$ cat src/rtl/dna_pkg.sv
// Shared nucleotide types, rank helper and orientation enum for the DNA
// orientation pipeline.
package dna_pkg;

  typedef logic [1:0] nuc_t;

  localparam nuc_t NUC_1 = 2'b01;
  localparam nuc_t NUC_2 = 2'b10;
  localparam nuc_t NUC_3 = 2'b11;
  localparam nuc_t NUC_4 = 2'b00;

  typedef enum logic [1:0] {
    OR_FWD = 2'd0,
    OR_REV = 2'd1,
    OR_PFX = 2'd2
  } orient_e;

  // Rank order used for classification: 01 < 10 < 11 < 00.
  function automatic logic [2:0] nuc_rank(input nuc_t d);
    logic [2:0] r;
    case (d)
      NUC_1:   r = 3'd1;
      NUC_2:   r = 3'd2;
      NUC_3:   r = 3'd3;
      default: r = 3'd4;
    endcase
    return r;
  endfunction

endpackage

$ cat src/rtl/dna_prefix_classify.sv
// Combinational orientation classifier from the two leading digits of a word.
module dna_prefix_classify
  import dna_pkg::*;
(
  input  nuc_t    d0,
  input  nuc_t    d1,
  output orient_e orient
);

  logic [2:0] w_r0;
  logic [2:0] w_r1;

  assign w_r0 = nuc_rank(d0);
  assign w_r1 = nuc_rank(d1);

  // Ascending leading ranks mean forward, descending mean reversed, equal
  // ranks mean the deletion sits in the prefix.
  always_comb begin
    orient = OR_PFX;
    if (w_r0 < w_r1)      orient = OR_FWD;
    else if (w_r0 > w_r1) orient = OR_REV;
  end

endmodule

$ cat src/rtl/dna_orient_pipe.sv
// Two-stage valid/ready orientation stage for DNA codewords.
// S1 captures the word and its classification, S2 holds the word in forward
// orientation together with its flags.
// Optional statistics counters are built when DNA_ORIENT_STATS_EN is defined;
// otherwise rev_count/pfx_count read 0 and stats_clr is ignored.
module dna_orient_pipe
  import dna_pkg::*;
#(
  parameter int unsigned N     = 8,
  parameter int unsigned CNT_W = 16
) (
  input  logic             clk,
  input  logic             rst_n,
  input  logic             in_valid,
  output logic             in_ready,
  input  logic [2*N-1:0]   in_word,
  output logic             out_valid,
  input  logic             out_ready,
  output logic [2*N-1:0]   out_word,
  output logic             out_reversed,
  output logic             out_in_prefix,
  input  logic             stats_clr,
  output logic [CNT_W-1:0] rev_count,
  output logic [CNT_W-1:0] pfx_count
);

  orient_e        w_orient;
  logic           w_adv1;
  logic           w_adv2;
  logic [2*N-1:0] w_rev_word;
  logic [2*N-1:0] w_fwd_word;

  logic           r_s1_v;
  logic [2*N-1:0] r_s1_word;
  logic           r_s1_rev;
  logic           r_s1_pfx;

  logic           r_s2_v;
  logic [2*N-1:0] r_s2_word;
  logic           r_s2_rev;
  logic           r_s2_pfx;

  dna_prefix_classify u_classify (
    .d0     (in_word[2*N-1 -: 2]),
    .d1     (in_word[2*N-3 -: 2]),
    .orient (w_orient)
  );

  assign w_adv2   = !r_s2_v || out_ready;
  assign w_adv1   = !r_s1_v || w_adv2;
  assign in_ready = w_adv1;

  // Digit i of the result takes digit N-1-i of the S1 word; the mapping is
  // symmetric on the 2-bit lane index, bits inside a digit keep their order.
  for (genvar gi = 0; gi < N; gi++) begin : g_rev
    assign w_rev_word[2*gi +: 2] = r_s1_word[2*(N-1-gi) +: 2];
  end

  assign w_fwd_word = r_s1_rev ? w_rev_word : r_s1_word;

  // Stage 1: capture the incoming word and its classification.
  always_ff @(posedge clk or negedge rst_n) begin
    if (!rst_n) begin
      r_s1_v    <= 1'b0;
      r_s1_word <= '0;
      r_s1_rev  <= 1'b0;
      r_s1_pfx  <= 1'b0;
    end else if (w_adv1) begin
      r_s1_v <= in_valid;
      if (in_valid) begin
        r_s1_word <= in_word;
        r_s1_rev  <= (w_orient == OR_REV);
        r_s1_pfx  <= (w_orient == OR_PFX);
      end
    end
  end

  // Stage 2: hold the forward-oriented word and flags for the consumer.
  always_ff @(posedge clk or negedge rst_n) begin
    if (!rst_n) begin
      r_s2_v    <= 1'b0;
      r_s2_word <= '0;
      r_s2_rev  <= 1'b0;
      r_s2_pfx  <= 1'b0;
    end else if (w_adv2) begin
      r_s2_v <= r_s1_v;
      if (r_s1_v) begin
        r_s2_word <= w_fwd_word;
        r_s2_rev  <= r_s1_rev;
        r_s2_pfx  <= r_s1_pfx;
      end
    end
  end

  assign out_valid     = r_s2_v;
  assign out_word      = r_s2_word;
  assign out_reversed  = r_s2_rev;
  assign out_in_prefix = r_s2_pfx;

`ifdef DNA_ORIENT_STATS_EN
  localparam logic [CNT_W-1:0] L_ONE = CNT_W'(1);

  logic             w_out_hs;
  logic [CNT_W-1:0] r_rev_cnt;
  logic [CNT_W-1:0] r_pfx_cnt;

  assign w_out_hs = r_s2_v && out_ready;

  // Saturating emit counters; a clear beats a same-cycle increment.
  always_ff @(posedge clk or negedge rst_n) begin
    if (!rst_n) begin
      r_rev_cnt <= '0;
      r_pfx_cnt <= '0;
    end else if (stats_clr) begin
      r_rev_cnt <= '0;
      r_pfx_cnt <= '0;
    end else if (w_out_hs) begin
      if (r_s2_rev && (r_rev_cnt != '1)) r_rev_cnt <= r_rev_cnt + L_ONE;
      if (r_s2_pfx && (r_pfx_cnt != '1)) r_pfx_cnt <= r_pfx_cnt + L_ONE;
    end
  end

  assign rev_count = r_rev_cnt;
  assign pfx_count = r_pfx_cnt;
`else
  logic w_unused_clr;

  assign w_unused_clr = stats_clr;
  assign rev_count    = '0;
  assign pfx_count    = '0;
`endif

endmodule
$ cat config.mk
export PLATFORM = ihp-sg13g2
export DESIGN_NAME = dna_orient_pipe
export DESIGN_NICKNAME = d
export VERILOG_FILES = /design/src/rtl/dna_pkg.sv /design/src/rtl/dna_prefix_classify.sv /design/src/rtl/dna_orient_pipe.sv
export SDC_FILE = /design/constraint.sdc
export NUM_CORES = 1
export LEC_CHECK = 0
export BUFFER_PORTS_ARGS = -buffer_cell sg13g2_buf_2
export CAP_MARGIN = 20
export CORE_UTILIZATION = 54
export CTS_CLUSTER_SIZE = 4
export DETAILED_ROUTE_END_ITERATION = 7
export PLACE_DENSITY = 0.87
export SLEW_MARGIN = 5
export SYNTH_ARGS = -nofsm -noshare
export SYNTH_HDL_FRONTEND = slang
export SYNTH_SLANG_ARGS = --single-unit
$ cat constraint.sdc
create_clock -name clk -period 2.73 [get_ports clk]
set_input_delay 0.819 -clock clk [delete_from_list [all_inputs] [get_ports clk]]
set_output_delay 0.819 -clock clk [all_outputs]
set_load 0.01 [all_outputs]
==> out/summary.md, run 1 <==
The share of the yosys chip area belonging to registers came out at 56.6%. By instance count, the cell type seen most on the critical path is buf_2. In this run the tool buffered the top-level ports with 39 buffer cells.

The number of hold violations in the final report was 0; the deepest level of the CTS H-tree was 3. Setup violations remaining at the end of the flow were counted as 0. Setup repair after global routing left no endpoint under its margin. The overall power consumption was 1.40 mW. Counting the buffers created by CTS gives 9. Global routing consumed, over all layers together, 5.50% of the routing resources. The netlist uses 18 different library cells. The cell depth of the worst hold path works out to 2. After layout, the worst path uses 72.3% of the clock period.

The largest total area in the synthesized netlist belongs to dfrbpq_1. The post-synthesis register bit count was 38; the max-fanout violation count was 0. STA puts the critical path data arrival time at 1.15 ns. The clock slew at the register clock pins of the worst setup and hold paths is 0.04 ns, and the number of routed nets with antenna violations is 0. The critical path required time came out at 1.91 ns.

73 I/O pins were placed. The tools report the clock latency reported for the late side of the worst-skew pair as 0.21 ns. Startpoint-to-endpoint class of the critical path: input port to primary output. The vertical die dimension is 113 microns.

For this run, the slowest stage of the critical path takes 0.15 ns. For this design the ratio of total power to cell area is 371 nW/um^2. The static leakage power was 154 nW; the setup TNS was 0 ns. The number of antenna violations at the first check in global routing is 0.

STA classifies the critical path endpoint as a primary output. For this block, the via count after detailed routing is 1156. The logs give 4140 microns for the estimated wirelength of the detail-placed design and 56.0% for the initial standard-cell utilization of the core.

For the number of buffers between clock root and the deepest sink, the log shows 2. For the pin with the worst max-slew slack, the measured transition is 0.198 ns. After floorplanning, the core was divided into 20 placement rows.

The number of violations of the max-capacitance limit was 0. The number of warnings reported in the yosys synthesis log was 1; the fraction of synthesized cell area taken by the top area cell type was 56.6%. Between clock sinks in the finished design, the worst skew comes to 0.00494 ns. The largest net degree at the start of global routing came out at 9. After detailed routing, the average wire length per cell comes to 21.1 microns. The die covers 12800 sq um. The run finished with clean final reports. The clock period could shrink to 1.97 ns. The antenna diode count is 0, and the area of the mapped netlist is 3290 sq um.

Once the clock tree was built, the resizer swapped 0 gates to a different size. The first-pass GRT wire length was 7520 microns; the cell depth of the worst flop-to-flop path was 4. The launching element type of the critical path is an input port. The number of buffers inserted for hold repair after clock tree synthesis is 0, and the detail-routed via count per cell is 4.92.

The routed design has 4960 microns of wire. Ranked by instance count, the synthesized netlist is headed by buf_1, dfrbpq_1, o21ai_1. By area the synthesized netlist is led by dfrbpq_1, buf_1, mux2_1. The peak clock frequency supported by timing is 0.507 GHz, and the detailed-route DRC error count is 0. The most used flip-flop cell after synthesis is dfrbpq_1. TritonCTS built the clock tree. Measured along the x axis, the die boundary spans 113 microns. The number of buffers inserted to repair setup after CTS came out at 0. IR analysis of the VDD net gives a maximum drop of 3.57 mV.

The floorplan step defined a core boundary enclosing 5880 sq um. The logs give 0 for the number of tapcells and 0 for the final-report max-slew violation count. After the first detailed-routing iteration, the DRC count stood at 42. Highest net fanout along the worst path: 3.

Path category of the worst min-delay check: register to register. Summed over all layers, the global routing overflow is 0. The number of detailed-routing iterations run before antenna repair was 4; the mean area per synthesized cell was 18.5 sq um.

Routability-driven placement finished with a final weighted congestion of 0.504. The number of clock sinks is 38. At the end of the flow, the number of nets in the layout was 256. The buffer cell driving the clock tree root is buf_4.

Traced cell by cell, the critical path runs through buf_2, nand3b_1, buf_2. The slowest stage of the critical path is the nand3b_1 cell. The number of global-route vias before repair was 1217.

Compared with the post-synthesis result, the final layout area differs by 14.9%. In the final layout, the share of cells above drive strength 1 is 24.7%. The worst pin sits at a relative slew slack of 92.1%. Synthesis produced 178 cells.
-- final timing paths --
path                       slack, ns      endpoint   startpoint
max                             0.76      in_ready    out_ready
min                             0.28   out_word[4]  out_word[4]
max reg2reg                     1.67  r_s1_word[5]       r_s1_v
min reg2reg                     0.28   out_word[4]  out_word[4]
max in group asynchronous       1.44  r_s1_word[0]        rst_n
min in group asynchronous       0.80   out_word[7]        rst_n
-- report_power, final --
group | total, mW | switching [mW] | internal, mW
clock | 0.236 | 0.113 | 0.123
combinational | 0.235 | 0.116 | 0.119
sequential | 0.930 | 0.0410 | 0.889
total | 1.40 | 0.271 | 1.13
-- state kept, by name (all words and copies together), names as in the netlist --
register	cells
r_s1_rev	1
out_in_prefix	1
r_s1_pfx	1
out_word	16
r_s1_word	16
r_s1_v	1
out_valid	1
out_reversed	1
-- per-layer routing --
metal   routed length [microns]  track usage, %
Metal3                     2390            9.58
Metal2                     2510            12.8
Metal5                        0               0
Metal4                       63               0
-- cell type report --
class	instances	area [sq um]
Clock buffer	9	131
Clock inverter	2	10.9
Fill cell	292	2100
Multi-Input combinational cell	98	1070
Sequential cell	38	1860
Tie cell	32	232
Timing Repair Buffer	56	477
-- logic make-up after synthesis --
kind of cell	synth area share, %
xor+xnor	0.883
simple gates	10.6
compound gates	10.0
flops	56.6
buf+inv	10.8
mux	10.9
other cells	0.221
-- cells in the final DEF, fill, tap and decap left out, drive strengths merged --
| cell | instances |
|---|---|
| o21ai | 18 |
| a21o | 1 |
| buf | 65 |
| nor2b | 16 |
| dfrbpq | 38 |
| mux2 | 19 |
| nand2 | 19 |
| nand2b | 4 |
| a21oi | 17 |
| nor3 | 1 |
| xor2 | 2 |
| inv | 2 |
| nand3b | 1 |
| tielo | 32 |
-- critical path: cells and delay by family --
family	cells	cell delay (ns)
buf+inv	2	0.18
simple gates	1	0.15
-- metrics by stage --
stage,instances,instance area [sq um],util [%],setup slack [ns],hold slack (ns)
5_1_grt,235,3780,64.3,0.727,0.305
2_1_floorplan,209,3510,-,0.916,0.283
3_3_place_gp,224,3640,61.9,0.758,0.273
3_5_place_dp,224,3640,61.9,0.754,0.277
6_report,235,3780,64.3,0.757,0.284
4_1_cts,235,3780,64.3,0.751,0.288
Power figures use the tool's default switching activity.
==> run 2: changes to the inputs <==
Settings changed: CORE_UTILIZATION 54 to 45, PLACE_DENSITY 0.87 to 0.77.
Clock period 2.73 ns to 1.7 ns, I/O delays scaled along.
==> run 2 against run 1 <==
Via count down 1.4%. Core utilization down 11 points. Cell area up 0.48%. Highest routed layer unchanged. Global-route usage down 0.64 points.
==> out/summary.md, run 2 (same netlist as run 1, synthesis figures left out) <==
For the final-report max-slew violation count, the log shows 0 (unchanged). Number of I/O port buffers: 39 (unchanged). For the internal power of the cells, the log shows 1.82 mW (+61%). The tools report the switching component of the power as 428 uW (+58%). The share of layout cells above drive strength 1 was 25.3% (+0.64 points). The library cells used most frequently in the layout, excluding fill and tap cells, are buf_2, dfrbpq_1, tielo. The antenna diode count is 0 (unchanged). For the number of gates resized after CTS, the log shows 0 (unchanged).

The run gives 14500 sq um (+14%) as the die footprint. STA classifies the critical path startpoint as an input port. The slack of the worst reg-to-reg path came out at 0.71 ns (-0.96 ns). The setup TNS is 0 ns (unchanged), and the deepest level of the CTS H-tree is 3 (unchanged).

The final setup skew was 0.00326 ns (-0.00168 ns); the width of the die was 121 microns (+6.6%). Core region area: 7070 sq um (+20%). Kind of end point of the critical path: a primary output.

TritonCTS built the clock tree. The vertical die dimension came out at 121 microns (+6.6%). For the number of hold violations in the final report, the log shows 0 (unchanged). The DRC violation total after the first TritonRoute iteration was 95 (+130%); the number of global-route vias before repair was 1173 (-3.6%). The run gives 7560 microns (+0.48%) as the first-pass GRT wire length. The end of the worst hold path was out_word[0].

The number of buffers between clock root and the deepest sink is 2 (unchanged). Setup repair after global routing left no endpoint under its margin. The buffering stage count on the worst path with inverters included was 2 (unchanged); the longest individual stage delay on the worst path was 0.15 ns (about the same). The number of detailed-routing iterations run before antenna repair was 4 (unchanged). The number of clock sinks was 38 (unchanged); the number of buffers inserted for hold repair after clock tree synthesis was 0 (unchanged).

The flow ran to the end, and the final reports show no timing, DRC or antenna violations. The post-placement setup slack is 0.331 ns (-0.423 ns), and the cell depth of the worst hold path is 2 (unchanged). Cell depth of the worst flop-to-flop path: 4 (unchanged). For the slack of the critical path, the log shows 0.342 ns (-0.415 ns).

The count of endpoints failing setup in the final report was 0 (unchanged). The run gives 46.6% (-9.4 points) as the initial standard-cell utilization of the core. The leading cell type in the layout, fill and taps excluded was buf_2. The clock latency reported for the late side of the worst-skew pair is 0.21 ns (about the same), and the estimated wirelength of the detail-placed design is 4430 microns (+7.0%).

The number of standard-cell rows in the floorplan is 22 (+10%). The number of logic stages on the critical path including buffering is 3 (unchanged), and the global placement routability congestion is 0.508 (+0.79%). The clock slew at the register clock pins of the worst setup and hold paths was 0.04 ns (about the same); the fraction of the core area covered by cells at the end of the flow was 53.7% (-11 points). The tools report the total via count in the routed design as 1140 (-1.4%). The run gives 0 (unchanged) as the detailed-route DRC error count.

The summed area of non-filler cells in the final layout is 3800 sq um (+0.48%). The net total in the final layout came out at 258 (+0.78%). The number of routed nets with antenna violations is 0 (unchanged). The slowest stage of the critical path is the nand3b_1 cell. The tools report the peak clock frequency supported by timing as 0.737 GHz. The logs give 16.9% (about the same) for the relative contribution of combinational cells to total power and 3.29 mV (-7.8%) for the maximum vdd drop. The routed length per instance works out to 21.9 microns (+3.5%). Highest net fanout along the worst path: 3 (unchanged).

The total power divided by cell area is 591 nW/um^2 (+60%), and the transition time at the pin with the least slew margin is 0.196 ns (-0.00166 ns). For the signal arrival time at the worst endpoint, the log shows 0.85 ns (-0.30 ns). The largest net degree at the start of global routing came out at 9 (unchanged). The most numerous cell on the critical path is buf_2. Walking the worst path, the cells encountered are buf_2, nand3b_1, buf_2. The number of violations of the max-capacitance limit is 0 (unchanged), and the number of tapcells is 0 (unchanged). The logs give 0 (unchanged) for the number of antenna violations at the first check in global routing and 4.87% (-0.64 points) for the global routing usage summed across all routing layers. The placed standard-cell area came out at 3660 sq um (+0.50%). The I/O pin total is 73 (unchanged). The tree is rooted in a buf_4. The share of the clock period used by the worst path was 79.9%; the headroom to the max-slew limit was 92.2% (about the same). The critical path is of the input port to primary output type. The static leakage power is 224 nW (+46%). The total length of routed wires is 5180 microns (+4.4%), and the critical path required time is 1.19 ns (-0.72 ns). The area growth from synthesis to layout is 15.4%. The detail-routed via count per cell came out at 4.81 (-2.2%). For the total global routing overflow, the log shows 0 (unchanged).

The sequential group share of total power was 66.6% (+0.2 points); the share of power burned in the clock network was 16.5% (-0.4 points). The switching share of power is 19.1% (-0.24 points). The path category of the worst min-delay check is register to register. The worst register-to-register path begins at r_s1_v.

The tools report the worst flop-to-flop path endpoint as r_s1_word[4]. In this run the most critical hold path is launched from out_word[0]. The run gives 0 (unchanged) as the number of buffers inserted to repair setup after CTS.

Broken down by cell family, the worst path's largest delay share belongs to buffers and inverters. The number of buffers added by the clock tree synthesis step came out at 9 (unchanged). The minimum clock period was 1.36 ns; the max-fanout violation count was 0 (unchanged).
-- run 2: changes by cell type in the layout (fill, tap and decap cells not counted), sizes merged --
cell	delta
buf	+2
-- run 2: worst max path at each step --
| stage | start | to | slack [ns] |
|---|---|---|---|
| after floorplan | out_ready | r_s1_word[13] | 0.49 |
| after global placement | out_ready | r_s1_word[4] | 0.34 |
| after detailed placement | out_ready | r_s1_word[4] | 0.33 |
| after CTS | out_ready | in_ready | 0.34 |
| after global routing | out_ready | in_ready | 0.31 |
| final | out_ready | in_ready | 0.34 |
-- run 2: worst reg2reg max path: stages (launching register included) --
cell and delay, ns:
dfrbpq_1 0.21, nand3b_1 0.15, nand2_2 0.14, buf_2 0.17, mux2_2 0.20
-- run 2: area by class of cell --
cell class | count | area, sq um
multi-input cells | 98 | 1070
clock buffers | 9 | 131
flip-flops and latches | 38 | 1860
repair buffers | 58 | 495
tie cells | 32 | 232
clock inverters | 2 | 10.9
fillers | 401 | 3270
-- run 2: power by group through the flow --
| stage | sequential [mW] | clock, mW | combinational (mW) |
|---|---|---|---|
| final | 1.50 | 0.370 | 0.381 |
| after global routing | 1.52 | 0.408 | 0.424 |
| after CTS | 1.50 | 0.381 | 0.384 |
| after detailed placement | 1.51 | 0 | 0.383 |
| after global placement | 1.50 | 0 | 0.375 |
| after floorplan | 1.51 | 0 | 0.231 |
-- run 2: metrics by stage --
step	instances	power [mW]	hold slack (ns)
after detailed placement	226	1.90	0.275
after CTS	237	2.27	0.286
after global routing	237	2.35	0.297
after floorplan	209	1.74	0.283
final	237	2.25	0.282
after global placement	226	1.88	0.272
-- run 2: routing by layer --
| layer | vias to the layer above | wire (microns) | part of all wire [%] | global-route usage [%] |
|---|---|---|---|---|
| Metal3 | 16 | 2330 | 45 | 7.97 |
| Metal4 | 0 | 62 | 1.2 | 0 |
| Metal1 | 680 | - | - | - |
| Metal5 | - | 0 | 0 | 0 |
| Metal2 | 444 | 2790 | 54 | 11.9 |
==> run 3: changes to the inputs <==
Clock period 1.7 ns to 1.1 ns, I/O delays scaled along.
==> run 3 against run 2 <==
Sequential share of layout area down 1.7 points. Largest cell class unchanged. Core utilization up 2.1 points. Global-route usage up 0.30 points. Via count up 6.6%. Final cell count up 2.5%. Critical path depth unchanged. Routed wire length up 4.6%. Highest routed layer unchanged. Register-to-register slack worse by 0.50 ns. Combinational power up 65%.
==> out/summary.md, run 3 (same netlist as run 1, synthesis figures left out) <==
Worst flop-to-flop path endpoint: r_s1_rev. The die footprint was 14500 sq um (unchanged); the number of I/O port buffers was 39 (unchanged). Antenna diode count: 0 (unchanged). The leading cell type in the layout, fill and taps excluded was buf_2. The length of routed wiring on Metal2 was 2850 microns (+2.1%).

The logs give 1870 sq um (+0.19%) for the total area of sequential cells and 221 nW (-1.3%) for the static leakage power. The total global routing overflow is 0 (unchanged). For the post-placement setup slack, the log shows 0.0325 ns (-0.299 ns). The setup TNS was 0 ns (unchanged). The maximum vdd drop came out at 6.16 mV (+87%). The detail-routed via count per cell is 5.00 (+3.9%), and the filler-free cell count of the finished design is 243 (+2.5%). The logs give 0 (unchanged) for the detailed-route DRC error count and 0.509 (about the same) for the global placement routability congestion. The largest net degree at the start of global routing is 9 (unchanged). The min-delay analysis places its worst path in the category register to register. The most critical setup path has its startpoint at out_valid. Routed length on Metal3: 2520 microns (+8.2%). The tools report the DRC violation total after the first TritonRoute iteration as 33 (-65%). The number of detailed-routing iterations run before antenna repair came out at 4 (unchanged). The tools report the total via count in the routed design as 1215 (+6.6%). Following the worst setup path forward leads to its endpoint at in_ready. The slack of the worst reg-to-reg path was 0.21 ns (-0.50 ns). CTS placed an instance of buf_4 at the clock tree root. The net total in the final layout was 264 (+2.3%); the minimum clock period was 1.02 ns. The number of buffers added by the clock tree synthesis step is 9 (unchanged), and the critical path required time is 0.77 ns (-0.42 ns). The run gives 231 (+2.2%) as the placed cell count.

The routed length per instance is 22.3 microns (+2.0%), and the first-pass GRT wire length is 7910 microns (+4.7%). The vertical die dimension is 121 microns (unchanged). The final-report max-slew violation count was 0 (unchanged). The share of layout cells above drive strength 1 is 30.0% (+4.7 points). The final critical path takes up 92.9% of the cycle.

The transition time at the pin with the least slew margin was 0.128 ns (-0.0684 ns). The number of clock sinks was 38 (unchanged). Slack of the critical path: 0.0777 ns (-0.265 ns).

The number of antenna violations at the first check in global routing is 0 (unchanged). The startpoint identified for the worst register-to-register timing path is out_valid. Core region area: 7070 sq um (unchanged). The run gives 0.22 ns (about the same) as the clock latency reported for the late side of the worst-skew pair. The run gives 1247 (+6.3%) as the number of global-route vias before repair. The total power divided by cell area works out to 895 nW/um^2 (+51%). The logs give 5420 microns (+4.6%) for the total length of routed wires and 0 (unchanged) for the count of endpoints failing setup in the final report. The run gives 0 (unchanged) as the number of routed nets with antenna violations. The clock slew at the register clock pins of the worst setup and hold paths was 0.04 ns (about the same). In the layout the commonest cells are buf_2, dfrbpq_1, tielo.

The highest net fanout along the worst path is 3 (unchanged), and the I/O pin total is 73 (unchanged). The max-fanout violation count is 0 (unchanged), and the initial standard-cell utilization of the core is 46.6% (unchanged). The post-synthesis to final-layout area growth was 19.9%; the peak clock frequency supported by timing was 0.978 GHz. Setup repair after global routing left no endpoint under its margin. The logs give 0 (unchanged) for the number of hold violations in the final report and 382 (-4.7%) for the number of fillers in the final layout.

The logs give 22 (unchanged) for the number of standard-cell rows in the floorplan and 0 (unchanged) for the number of violations of the max-capacitance limit. Wire length on Metal4: 51 microns (-18%). TritonCTS built the clock tree. The flow ran to the end, and the final reports show no timing, DRC or antenna violations. The worst setup path is captured at a primary output.

The startpoint-to-endpoint class of the critical path is register to primary output. The number of buffers inserted for hold repair after clock tree synthesis was 0 (unchanged); the headroom to the max-slew limit was 94.9% (+2.7 points). Number of buffers between clock root and the deepest sink: 2 (unchanged). The width of the die was 121 microns (unchanged); the number of tapcells was 0 (unchanged).

The estimated wirelength of the detail-placed design is 4550 microns (+2.8%), and the signal arrival time at the worst endpoint is 0.69 ns (-0.16 ns). The deepest level of the CTS H-tree is 3 (unchanged). The area occupied by multi-input gates is 1070 sq um (unchanged), and the final setup skew is 0.00377 ns (+0.000517 ns). The run gives 5.17% (+0.30 points) as the global routing usage summed across all routing layers. The cell depth of the worst flop-to-flop path was 5 (+1).

The worst setup path is launched from a register.
[run 3: cell count changes in the layout (fill, tap and decap cells not counted), sizes merged]
cell,change
buf,+6
[run 3: worst max-delay path: stages, from the launching register on]
cell and delay [ns]:
dfrbpq_2 0.20, nand3b_1 0.10, buf_2 0.10, buf_2 0.08
[run 3: layout make-up]
type	count	share of cell area, %
Clock buffer	9	3.31
Clock inverter	2	0.276
Multi-Input combinational cell	98	27.1
Sequential cell	38	47.3
Tie cell	32	5.89
Timing Repair Buffer	64	16.2
[run 3: timing repair]
action	in CTS	in global routing
setup buffers	0	1
endpoints found under the setup margin	0	1
gates resized for setup	0	3
[run 3: per-stage QoR]
stage / instance area (sq um) / power [mW] / utilization [%] / hold WS [ns]
6_report: 3940 / 3.53 / 55.8 / 0.282
5_1_grt: 3940 / 3.69 / 55.8 / 0.281
4_1_cts: 3930 / 3.56 / 55.6 / 0.287
3_5_place_dp: 3790 / 2.96 / 53.6 / 0.276
3_3_place_gp: 3790 / 2.94 / 53.6 / 0.272
2_1_floorplan: 3510 / 2.69 / - / 0.283
[run 3: report_power, final]
group / internal [mW] / total (mW) / switching, mW
clock network: 0.304 / 0.587 / 0.283
registers: 2.21 / 2.31 / 0.106
logic: 0.329 / 0.627 / 0.297
total: 2.84 / 3.53 / 0.686
[run 3: layer usage]
layer / vias to the layer above / global-route usage (%) / part of all wire, %
Metal3: 8 / 8.67 / 47
Metal1: 693 / - / -
Metal4: 0 / 0 / 0.94
Metal2: 514 / 12.4 / 53
Metal5: - / 0 / 0
[run 3: worst min path at each step]
stage | startpoint | depth (start not counted) | slack, ns | end
finish | out_word[0] | 2 | 0.28 | out_word[0]
global route | in_word[6] | 2 | 0.28 | r_s1_word[6]
CTS | out_word[0] | 2 | 0.29 | out_word[0]
detailed placement | out_word[0] | 2 | 0.28 | out_word[0]
global placement | out_word[14] | 2 | 0.27 | out_word[14]
floorplan | r_s1_v | 1 | 0.28 | out_valid
